[src/rtl/pwm_pattern_sequencer.sv]
// PWM pattern sequencer: a 16x8 pattern RAM loaded by the host, played back
// entry by entry as duty-cycle steps on a 4-bit-counter PWM output.
// Each entry holds duty in [3:0] and (repeat count - 1) in [7:4]; an entry
// lasts one fetch cycle plus (reps+1) PWM periods of 16 cycles each.
module pwm_pattern_sequencer #(
   parameter int CAPACITY = 16
) (
   input  logic       clk,
   input  logic       rst,
   input  logic       we,
   input  logic [7:0] addr,
   input  logic [7:0] wd,
   output logic [7:0] rd,
   input  logic       start,
   input  logic       stop,
   input  logic [3:0] len,
   input  logic       loop,
   output logic       out,
   output logic       busy,
   output logic [3:0] idx,
   output logic       done
);

   localparam int IW = $clog2(CAPACITY);

   typedef enum logic [1:0] {
      IDLE  = 2'd0,
      FETCH = 2'd1,
      RUN   = 2'd2
   } state_t;

   // Pattern storage; contents survive rst and start out all zero.
   logic [7:0] mem_reg [CAPACITY] = '{default: 8'h00};

   state_t        state_reg, state_next;
   logic [IW-1:0] idx_reg, idx_next;
   logic [3:0]    cnt_reg, cnt_next;
   logic [3:0]    rep_cnt_reg, rep_cnt_next;
   logic [3:0]    duty_reg, duty_next;
   logic [3:0]    reps_reg, reps_next;
   logic [IW-1:0] len_reg, len_next;
   logic          loop_reg, loop_next;
   logic          done_reg, done_next;
   logic [7:0]    fetch_word;
   logic          addr_hi_unused;

   // Only the low address bits select an entry; the rest alias.
   assign addr_hi_unused = ^addr[7:IW];

   assign rd   = mem_reg[addr[IW-1:0]];
   assign busy = (state_reg != IDLE);
   assign out  = (state_reg == RUN) && (cnt_reg < duty_reg);
   assign idx  = idx_reg;
   assign done = done_reg;

   // Host writes are locked out during playback so the pattern stays stable.
   always_ff @(posedge clk) begin
      if (we && !busy) begin
         mem_reg[addr[IW-1:0]] <= wd;
      end
   end

   // State and datapath registers.
   always_ff @(posedge clk) begin
      if (rst) begin
         state_reg   <= IDLE;
         idx_reg     <= '0;
         cnt_reg     <= '0;
         rep_cnt_reg <= '0;
         duty_reg    <= '0;
         reps_reg    <= '0;
         len_reg     <= '0;
         loop_reg    <= 1'b0;
         done_reg    <= 1'b0;
      end else begin
         state_reg   <= state_next;
         idx_reg     <= idx_next;
         cnt_reg     <= cnt_next;
         rep_cnt_reg <= rep_cnt_next;
         duty_reg    <= duty_next;
         reps_reg    <= reps_next;
         len_reg     <= len_next;
         loop_reg    <= loop_next;
         done_reg    <= done_next;
      end
   end

   // Next-state logic: fetch an entry, play its periods, advance or finish.
   always_comb begin
      state_next   = state_reg;
      idx_next     = idx_reg;
      cnt_next     = cnt_reg;
      rep_cnt_next = rep_cnt_reg;
      duty_next    = duty_reg;
      reps_next    = reps_reg;
      len_next     = len_reg;
      loop_next    = loop_reg;
      done_next    = 1'b0;
      fetch_word   = mem_reg[idx_reg];

      case (state_reg)
         IDLE: begin
            if (start) begin
               len_next   = len[IW-1:0];
               loop_next  = loop;
               idx_next   = '0;
               state_next = FETCH;
            end
         end
         FETCH: begin
            duty_next    = fetch_word[3:0];
            reps_next    = fetch_word[7:4];
            cnt_next     = '0;
            rep_cnt_next = '0;
            state_next   = RUN;
         end
         RUN: begin
            cnt_next = cnt_reg + 4'd1;
            if (cnt_reg == 4'd15) begin
               if (rep_cnt_reg != reps_reg) begin
                  rep_cnt_next = rep_cnt_reg + 4'd1;
               end else if (idx_reg != len_reg) begin
                  idx_next   = idx_reg + 1'b1;
                  state_next = FETCH;
               end else if (loop_reg) begin
                  idx_next   = '0;
                  state_next = FETCH;
               end else begin
                  state_next = IDLE;
                  done_next  = 1'b1;
               end
            end
         end
         default: begin
            state_next = IDLE;
         end
      endcase

      // Abort wins over everything, including a start in the same cycle,
      // and leaves idx pointing at the entry that was interrupted.
      if (stop) begin
         state_next = IDLE;
         idx_next   = idx_reg;
         done_next  = 1'b0;
      end
   end

endmodule
[config.mk]
export PLATFORM = asap7
export DESIGN_NAME = pwm_pattern_sequencer
export DESIGN_NICKNAME = d
export VERILOG_FILES = /design/src/rtl/pwm_pattern_sequencer.sv
export SDC_FILE = /design/constraint.sdc
export NUM_CORES = 1
export LEC_CHECK = 0
export BUFFER_PORTS_ARGS = -buffer_cell BUFx4_ASAP7_75t_R
export CAP_MARGIN = 20
export CELL_PAD_IN_SITES_DETAIL_PLACEMENT = 1
export CELL_PAD_IN_SITES_GLOBAL_PLACEMENT = 1
export CORE_AREA = 0.5 0.5 16.3 16.5
export CORNER = WC
export CTS_CLUSTER_SIZE = 10
export DETAILED_ROUTE_END_ITERATION = 7
export DIE_AREA = 0 0 16.8 17
export HOLD_SLACK_MARGIN = 8.0
export PLACE_DENSITY_LB_ADDON = 0.1
export SETUP_SLACK_MARGIN = 50.0
export SKIP_LAST_GASP = 1
export SYNTH_ARGS = -nofsm -noshare
export SYNTH_HDL_FRONTEND = slang
export SYNTH_SLANG_ARGS = --single-unit
[constraint.sdc]
# times in ps, capacitances in fF
create_clock -name clk -period 1350 [get_ports clk]
set_clock_uncertainty 20 [all_clocks]
set_input_delay 0 -clock clk [delete_from_list [all_inputs] [get_ports clk]]
set_output_delay 0 -clock clk [all_outputs]
set_load 5 [all_outputs]
==> results.py, run 1 <==
metrics = {
    "outcome": {
        "status": "completed",
    },
    "logic_synthesis": {
        "avgSynthCellArea_um2": 0.122,
        "ys_seq_elements": 156,
        "netlist-cell-type-count": 40,
        "syn_inst": 1071,
        "ys_seq_area_share_pct": 35.0,
        "synthArstFlopShare_pct": 0,
        "synth_flop_cell": "DFFHQNx1",
        "yosys-top-cells-area": "DFFHQNx1 (35%), NAND2x1 (10%), AO21x1 (8.6%)",
        "synth_area_leader_cell": "DFFHQNx1",
        "yosys_warnings": 1,
        "synth_top_area_share_pct": 35.0,
        "synth_nets": 1097,
        "syn_area_um2": 130,
    },
    "global_routing": {
        "grt_pass1_vias": 8809,
        "grt_max_degree": 89,
        "overflow": 0,
        "track_usage_pct": 14.0,
        "grt_pass1_wl_mm": 4.94,
    },
    "clock_network": {
        "cts.sinks": 156,
        "clk_latency_ps": 128,
        "cts_tree": "done",
        "cts_root_buffer": "BUFx4",
        "clockBufferDepth": 2,
        "htree_levels": 4,
        "ctsResizeCount": 0,
        "path_clk_slew_ps": 26,
        "numCtsBuffers": 17,
    },
    "sta": {
        "min_period_over_period_pct": 50.7,
        "rsz0062_at_grt": "no",
        "fin_crit_ps": 684,
        "setup_viol": 0,
        "max-slew-margin-rel_pct": 3.01,
        "holdWs_ps": 11.4,
        "worst_pin_slew_ps": 310,
        "hold_viol_final": 0,
        "fmax_ghz": 1.46,
        "tns_ps": 0,
        "finalMaxSlewViolations": 0,
    },
    "power_and_ir_drop": {
        "power_density_mw_per_mm2": 2690,
        "leakagePower_nw": 1600,
        "switching_share_pct": 29.3,
        "vdd_ir_drop_max_v": 0.00104,
        "p_switching_uw": 111,
        "pwr-share-clk_pct": 28.7,
        "combinationalPowerShare_pct": 26.1,
        "pwr-share-seq_pct": 45.3,
        "p_int_uw": 266,
    },
    "setup_path": {
        "critPathMaxFanout": 24,
        "r2r_slack_ps": 666,
        "r2r_start": "idx[1]",
        "worst_setup_path_end_kind": "register",
        "cp.arrival_ps": 766,
        "cp.required_ps": 1431,
        "startpoint": "idx[1]",
        "r2r_end": "duty_reg[1]",
        "startpoint_type": "register",
        "path_class": "reg2reg",
        "endpoint": "duty_reg[1]",
        "reg2reg_depth": 6,
    },
    "cells_and_area": {
        "fillers": 1822,
        "final_cell_mix": "DFFHQNx1 (154), NAND2x1 (149), AO21x1 (128)",
        "drive_gt1_share_pct": 33.2,
        "num-nets-final": 1125,
        "largest_reg_flops": 128,
        "syn_to_final_growth_pct": 8.24,
        "final_common_cell": "DFFHQNx1",
        "antennaDiodeCount": 0,
    },
    "floorplan": {
        "start_util_pct": 52.0,
        "ios": 41,
        "core_area_um2": 250,
        "die_w_um": 16.8,
        "die-area_um2": 286,
        "rows": 59,
        "die_y_um": 17,
    },
    "detailed_routing": {
        "wirelength_mm": 3.28,
        "first_iter_violations": 251,
        "wl_per_cell_um": 2.67,
        "route.m3.wl_mm": 1.53,
        "final_antenna_net_count": 0,
        "m4_length_um": 325,
        "vias_per_cell": 8.04,
        "drc": 0,
        "first_pass_iters": 4,
        "via_count": 9891,
        "wl_m2_mm": 1.40,
    },
    "placement": {
        "gp_congestion": 0.573,
        "post-dp-hpwl_mm": 2.03,
        "port_buffers": 36,
    },
    "worst_hold_path": {
        "hp-class": "in2reg",
    },
    "flow_run": {
        "drv_cap": 0,
    },
}
==> final cells by class <==
cell class / count / area [µm²] / share of cell area, %
clock inverters: 10 / 1.72 / 1.22
inverters: 91 / 4.13 / 2.93
clock buffers: 22 / 4.68 / 3.32
multi-input cells: 719 / 72.0 / 51.1
flip-flops and latches: 156 / 45.5 / 32.3
well taps: 118 / 3.44 / 2.44
repair buffers: 114 / 9.42 / 6.69
==> power groups by stage <==
stage          clock, mW  combinational (mW)  sequential, mW
5_1_grt            0.113               0.103           0.173
2_1_floorplan          0              0.0844           0.171
6_report           0.109              0.0987           0.171
3_3_place_gp           0              0.0925           0.175
3_5_place_dp           0              0.0936           0.175
4_1_cts            0.109              0.0981           0.171
==> critical path, stage by stage (launching register included) <==
cell      delay (ps)
DFFHQNx1         170
BUFx2            107
INVx2             87
NAND2x1          108
OA211x2           70
AO221x1           45
AO32x1            39
==> metrics by stage <==
stage                     setup slack, ps  std cells  instance area [µm²]  util [%]  power [mW]
after floorplan                       883       1071                  130         -       0.256
after global placement                674       1125                  129      51.6       0.267
after detailed placement              675       1125                  129      51.6       0.268
after CTS                             670       1229                  141      56.3       0.379
after global routing                  641       1230                  141      56.3       0.389
final                                 666       1230                  141      56.3       0.379
==> Yosys cell counts, types with 8 or more instances <==
cell	number
AND4x1	8
AO221x1	17
DFFHQNx1	156
NOR2x1	66
AO21x1	128
AOI22x1	10
OA211x2	78
AND2x2	31
BUFx2	83
AO32x1	9
BUFx3	9
OA21x2	82
OR4x1	10
AOI221x1	10
AND3x1	40
INVx1	87
OR2x2	11
OAI21x1	10
NAND2x1	149
OR3x1	24
==> kinds of logic (layout without fill, tap and decap cells) <==
kind of cell / after synthesis / count (layout) / share of synthesized area [%]
simple gates: 358 / 358 / 25.1
buf+inv: 196 / 237 / 9.75
flops: 156 / 156 / 35.0
compound gates: 352 / 352 / 29.1
xor+xnor: 9 / 9 / 1.11
==> what timing repair did <==
item | in CTS | in global routing
hold buffers | 72 | 1
hold endpoints to repair | 153 | 1
endpoints found under the setup margin | 0 | 0
setup buffers | 0 | 0
==> metal layers <==
metal,vias up,track usage [%],part of all wire [%]
M7,-,0,0
M1,3733,-,-
M3,558,27.2,47
M2,5559,36.5,43
M6,0,0,0
M4,41,2.89,9.9
M5,0,1.74,0.85
==> worst min path at each step <==
stage,startpoint,endpoint,cells past startpoint
global route,loop,loop_reg,6
global placement,stop,state_reg[1],3
floorplan,wd[5],mem_reg[2][5],1
CTS,len[2],len_reg[2],6
detailed placement,stop,state_reg[1],3
finish,loop,loop_reg,6
(Power assumes the default switching activity.)
==> run 2: changes to the inputs <==
--- a/config.mk
+++ b/config.mk
@@ -9,11 +9,11 @@
 export CAP_MARGIN = 20
 export CELL_PAD_IN_SITES_DETAIL_PLACEMENT = 1
 export CELL_PAD_IN_SITES_GLOBAL_PLACEMENT = 1
-export CORE_AREA = 0.5 0.5 16.3 16.5
+export CORE_AREA = 0.5 0.5 17.7 17.9
 export CORNER = WC
 export CTS_CLUSTER_SIZE = 10
 export DETAILED_ROUTE_END_ITERATION = 7
-export DIE_AREA = 0 0 16.8 17
+export DIE_AREA = 0 0 18.2 18.4
 export HOLD_SLACK_MARGIN = 8.0
 export PLACE_DENSITY_LB_ADDON = 0.1
 export SETUP_SLACK_MARGIN = 50.0
==> constraint.sdc (replaced) <==
# times in ps, capacitances in fF
create_clock -name clk -period 570 [get_ports clk]
set_clock_uncertainty 20 [all_clocks]
set_input_delay 0 -clock clk [delete_from_list [all_inputs] [get_ports clk]]
set_output_delay 0 -clock clk [all_outputs]
set_load 5 [all_outputs]
==> run 2 against run 1 <==
Flip-flop and latch count is the same. Power grew 140%. Utilization is 7.9 points lower. Sequential power grew 140%. Register-to-register slack got worse by 600 ps. Cell count up 3.0%. Clock power up 140%. Critical path type is now reg2out.
==> results.py, run 2 (same netlist as run 1, synthesis figures left out) <==
metrics = {
    "clock_network": {
        "clockBufferDepth": 2,
        "clk_latency_ps": 128,
        "path_clk_slew_ps": 26,
        "cts_root_buffer": "BUFx4",
        "htree_levels": 4,
        "cts.sinks": 156,
        "cts_tree": "done",
        "numCtsBuffers": 17,
    },
    "detailed_routing": {
        "via_count": 10000,
        "wirelength_mm": 3.47,
        "first_iter_violations": 208,
        "first_pass_iters": 4,
        "vias_per_cell": 7.91,
        "final_antenna_net_count": 0,
        "drc": 0,
        "wl_per_cell_um": 2.74,
    },
    "sta": {
        "hold_viol_final": 0,
        "fin_crit_ps": 503,
        "setup_viol": 0,
        "worst_pin_slew_ps": 229,
        "rsz0062_at_grt": "no",
        "min_period_over_period_pct": 88.2,
        "fin_ws_ps": 67.0,
        "fmax_ghz": 1.99,
        "finalMaxSlewViolations": 0,
        "tns_ps": 0,
        "max-slew-margin-rel_pct": 28.3,
        "holdWs_ps": 15.5,
    },
    "global_routing": {
        "overflow": 0,
        "grt_pass1_vias": 8733,
        "grt_pass1_wl_mm": 5.09,
        "track_usage_pct": 12.6,
        "grt_max_degree": 55,
    },
    "worst_hold_path": {
        "hp-start": "rst",
        "hp-class": "in2reg",
        "min_to": "idx[0]",
        "hold_depth": 6,
    },
    "floorplan": {
        "rows": 64,
        "die-area_um2": 335,
        "die_y_um": 18.4,
        "die_w_um": 18.2,
        "start_util_pct": 44.0,
        "ios": 41,
        "core_area_um2": 296,
    },
    "power_and_ir_drop": {
        "p_switching_uw": 255,
        "switching_share_pct": 28.2,
        "power_uw": 903,
        "combinationalPowerShare_pct": 26.1,
        "vdd_ir_drop_max_v": 0.00197,
        "p_int_uw": 646,
        "pwr-share-clk_pct": 29.0,
        "power_density_mw_per_mm2": 6310,
        "pwr-share-seq_pct": 44.9,
        "leakagePower_nw": 1660,
    },
    "placement": {
        "placed_area_um2": 131,
        "preCtsSetupSlack_ps": 56.5,
        "post-dp-hpwl_mm": 2.25,
        "port_buffers": 36,
        "gp_congestion": 0.560,
    },
    "cells_and_area": {
        "final_cell_mix": "DFFHQNx1 (153), NAND2x1 (148), AO21x1 (128)",
        "largest_reg_flops": 128,
        "syn_to_final_growth_pct": 9.91,
        "antennaDiodeCount": 0,
        "drive_gt1_share_pct": 35.4,
        "stdcell_area_um2": 143,
        "final_common_cell": "DFFHQNx1",
        "num-nets-final": 1152,
    },
    "setup_path": {
        "r2r_end": "mem_reg[7][7]",
        "startpoint_type": "register",
        "reg2reg_depth": 7,
        "cp.required_ps": 550,
        "cp.arrival_ps": 483,
        "worst_setup_path_end_kind": "primary output",
        "r2r_slack_ps": 68,
        "path_class": "reg2out",
        "critPathMaxFanout": 3,
        "r2r_start": "state_reg[1]",
    },
    "outcome": {
        "status": "completed",
    },
    "flow_run": {
        "drv_cap": 0,
    },
}
run 2: worst max path at each step:
stage                      to     startpoint  slack [ps]
6_report                rd[2]  mem_reg[3][2]          67
5_1_grt         mem_reg[8][6]   state_reg[0]          50
4_1_cts        mem_reg[12][5]   state_reg[0]          54
3_5_place_dp   mem_reg[12][5]   state_reg[0]          57
3_3_place_gp   mem_reg[12][4]   state_reg[0]          60
2_1_floorplan   mem_reg[0][5]   state_reg[1]         103
run 2: repair_timing:
| item | in CTS | in global routing |
|---|---|---|
| endpoints found under the hold margin | 153 | 1 |
| hold buffers | 74 | 1 |
| setup buffers | 0 | 1 |
| gates resized for setup | 0 | 8 |
| setup endpoints to repair | 0 | 37 |
run 2: power by group through the flow:
| stage | Sequential [mW] | Combinational, mW | Clock, mW |
|---|---|---|---|
| 4_1_cts | 0.406 | 0.234 | 0.264 |
| 6_report | 0.405 | 0.236 | 0.262 |
| 3_5_place_dp | 0.413 | 0.223 | 0 |
| 3_3_place_gp | 0.413 | 0.221 | 0 |
| 2_1_floorplan | 0.405 | 0.198 | 0 |
| 5_1_grt | 0.410 | 0.247 | 0.271 |
run 2: metal layers:
metal,wire [µm],up-vias,GRT usage [%]
M7,0,-,0
M6,0,0,0
M5,39,0,2.11
M4,261,45,2.08
M3,1610,462,23.6
M2,1560,5723,33.7
M1,-,3787,-
run 2: area by class of cell:
cell class / count / area, µm²
Timing Repair Buffer: 141 / 11.6
Fill cell: 1993 / 153
Clock inverter: 5 / 0.408
Sequential cell: 156 / 45.5
Clock buffer: 27 / 5.48
Inverter: 91 / 4.16
Multi-Input combinational cell: 719 / 72.1
Tap cell: 128 / 3.73
run 2: metrics by stage:
stage	cells	utilization, %
after global placement	1159	44.4
after floorplan	1071	-
after global routing	1267	48.4
final	1267	48.4
after detailed placement	1159	44.4
after CTS	1265	48.2
run 2: worst max-delay path, cell delays in order, from the launching register on:
cell      delay [ps]
DFFHQNx1         100
NAND2x1           21
OA211x2           59
OR3x1             54
AND3x1            34
AO21x1            37
BUFx4             49
==> run 3: changes to the inputs <==
--- a/config.mk
+++ b/config.mk
@@ -5,15 +5,15 @@
 export SDC_FILE = /design/constraint.sdc
 export NUM_CORES = 1
 export LEC_CHECK = 0
-export BUFFER_PORTS_ARGS = -buffer_cell BUFx4_ASAP7_75t_R
 export CAP_MARGIN = 20
 export CELL_PAD_IN_SITES_DETAIL_PLACEMENT = 1
 export CELL_PAD_IN_SITES_GLOBAL_PLACEMENT = 1
-export CORE_AREA = 0.5 0.5 17.7 17.9
+export CORE_AREA = 0.5 0.5 17.5 17.7
 export CORNER = WC
 export CTS_CLUSTER_SIZE = 10
 export DETAILED_ROUTE_END_ITERATION = 7
-export DIE_AREA = 0 0 18.2 18.4
+export DIE_AREA = 0 0 18 18.2
+export DONT_BUFFER_PORTS = 1
 export HOLD_SLACK_MARGIN = 8.0
 export PLACE_DENSITY_LB_ADDON = 0.1
 export SETUP_SLACK_MARGIN = 50.0
==> run 3 against run 2 <==
Maximum frequency down 1.1%. Clock power down 6%. Critical path type is now reg2reg. First-iteration DRC count unchanged. Wire length up 0.60%. Combinational power down 4%. Clock-buffer cell count up 3. Critical endpoint is now mem_reg[8][0].
==> results.py, run 3 (same netlist as run 1, synthesis figures left out) <==
metrics = {
    "outcome": {
        "status": "completed",
    },
    "clock_network": {
        "cts_tree": "done",
        "htree_levels": 4,
        "cts_root_buffer": "BUFx4",
        "cts.sinks": 156,
        "clk_latency_ps": 127,
        "path_clk_slew_ps": 23,
        "numCtsBuffers": 17,
        "clockBufferDepth": 2,
    },
    "cells_and_area": {
        "fillers": 1952,
        "antennaDiodeCount": 0,
        "largest_reg_flops": 128,
        "final_cell_mix": "DFFHQNx1 (153), NAND2x1 (149), BUFx2 (134)",
        "syn_to_final_growth_pct": 8.60,
        "final_common_cell": "DFFHQNx1",
        "drive_gt1_share_pct": 34.9,
        "num-nets-final": 1152,
    },
    "detailed_routing": {
        "wirelength_mm": 3.49,
        "first_pass_iters": 4,
        "final_antenna_net_count": 0,
        "wl_per_cell_um": 2.76,
        "first_iter_violations": 208,
        "drc": 0,
        "via_count": 9950,
        "vias_per_cell": 7.87,
    },
    "global_routing": {
        "track_usage_pct": 13.1,
        "grt_pass1_wl_mm": 5.12,
        "grt_pass1_vias": 8672,
        "overflow": 0,
        "grt_max_degree": 124,
    },
    "power_and_ir_drop": {
        "vdd_ir_drop_max_v": 0.00241,
        "leakagePower_nw": 1620,
        "power_density_mw_per_mm2": 6200,
    },
    "placement": {
        "port_buffers": 0,
        "post-dp-hpwl_mm": 2.22,
        "gp_congestion": 0.571,
    },
    "sta": {
        "fin_crit_ps": 509,
        "setup_viol": 0,
        "worst_pin_slew_ps": 231,
        "holdWs_ps": 12.9,
        "tns_ps": 0,
        "fmax_ghz": 1.97,
        "max-slew-margin-rel_pct": 27.8,
        "rsz0062_at_grt": "no",
        "min_period_over_period_pct": 89.2,
        "hold_viol_final": 0,
        "finalMaxSlewViolations": 0,
    },
    "floorplan": {
        "core_area_um2": 288,
        "rows": 63,
        "die_y_um": 18.2,
        "die_w_um": 18,
        "die-area_um2": 328,
        "ios": 41,
        "start_util_pct": 45.1,
    },
    "setup_path": {
        "r2r_slack_ps": 61,
        "worst_setup_path_end_kind": "register",
        "cp.arrival_ps": 607,
        "cp.required_ps": 668,
        "critPathMaxFanout": 15,
        "path_class": "reg2reg",
        "startpoint_type": "register",
    },
    "flow_run": {
        "drv_cap": 0,
    },
    "worst_hold_path": {
        "hp-class": "in2reg",
    },
}
## run 3: cell types whose count changed in the layout (fill, tap and decap cells not counted), moves of 3 or more
cell | before | now
BUFx10 | 20 | 23
BUFx3 | 5 | 9
BUFx4 | 36 | 1
OR3x2 | 3 | 0
BUFx2 | 98 | 134
OR3x1 | 21 | 24
## run 3: worst paths after layout
kind / end / cells after the start / start
max: mem_reg[8][0] / 6 / state_reg[1]
min: mem_reg[2][0] / 5 / wd[0]
max reg2reg: mem_reg[8][0] / 6 / state_reg[1]
min reg2reg: mem_reg[12][5] / 2 / mem_reg[12][5]
## run 3: stage by stage
stage,total power [mW],utilization [%],std cells,worst slack [ps],cell area [µm²]
after floorplan,0.604,-,1071,103,130
after CTS,0.878,48.9,1262,52.8,141
after detailed placement,0.617,44.2,1120,71.7,128
final,0.877,49.0,1265,61.3,141
after global routing,0.902,49.0,1265,54.5,141
after global placement,0.615,44.2,1120,72.3,128
## run 3: what timing repair did
| action | CTS | global route |
|---|---|---|
| hold buffers | 110 | 1 |
| setup buffers | 0 | 2 |
| setup endpoints to repair | 0 | 7 |
| gates resized for setup | 0 | 4 |
| hold endpoints to repair | 156 | 2 |
## run 3: report_power, final
group | internal [mW] | switching (mW)
Clock | 0.148 | 0.0970
Combinational | 0.136 | 0.0903
Sequential | 0.348 | 0.0558
## run 3: metal layers
layer  global-route usage [%]  share of wire [%]  routed length, µm
M7                          0                  0                  0
M6                          0                  0                  0
M4                       3.12                8.2                287
M2                       33.8                 45               1560
M3                       24.6                 46               1590
M5                       2.42                1.5                 52
## run 3: cell type report
type / instances / area, µm² / area share [%]
Inverter: 91 / 4.13 / 2.92
Tap cell: 126 / 3.67 / 2.60
Clock inverter: 2 / 0.146 / 0.103
Sequential cell: 156 / 45.5 / 32.2
Clock buffer: 30 / 5.32 / 3.76
Multi-Input combinational cell: 719 / 72.0 / 50.9
Timing Repair Buffer: 141 / 10.6 / 7.47
## run 3: worst max-delay path, stage by stage (launching register included)
cell and delay, ps:
DFFHQNx1 99, BUFx3 41, NAND2x1 21, OR4x1 83, OR3x1 127, BUFx2 66, OA21x2 38
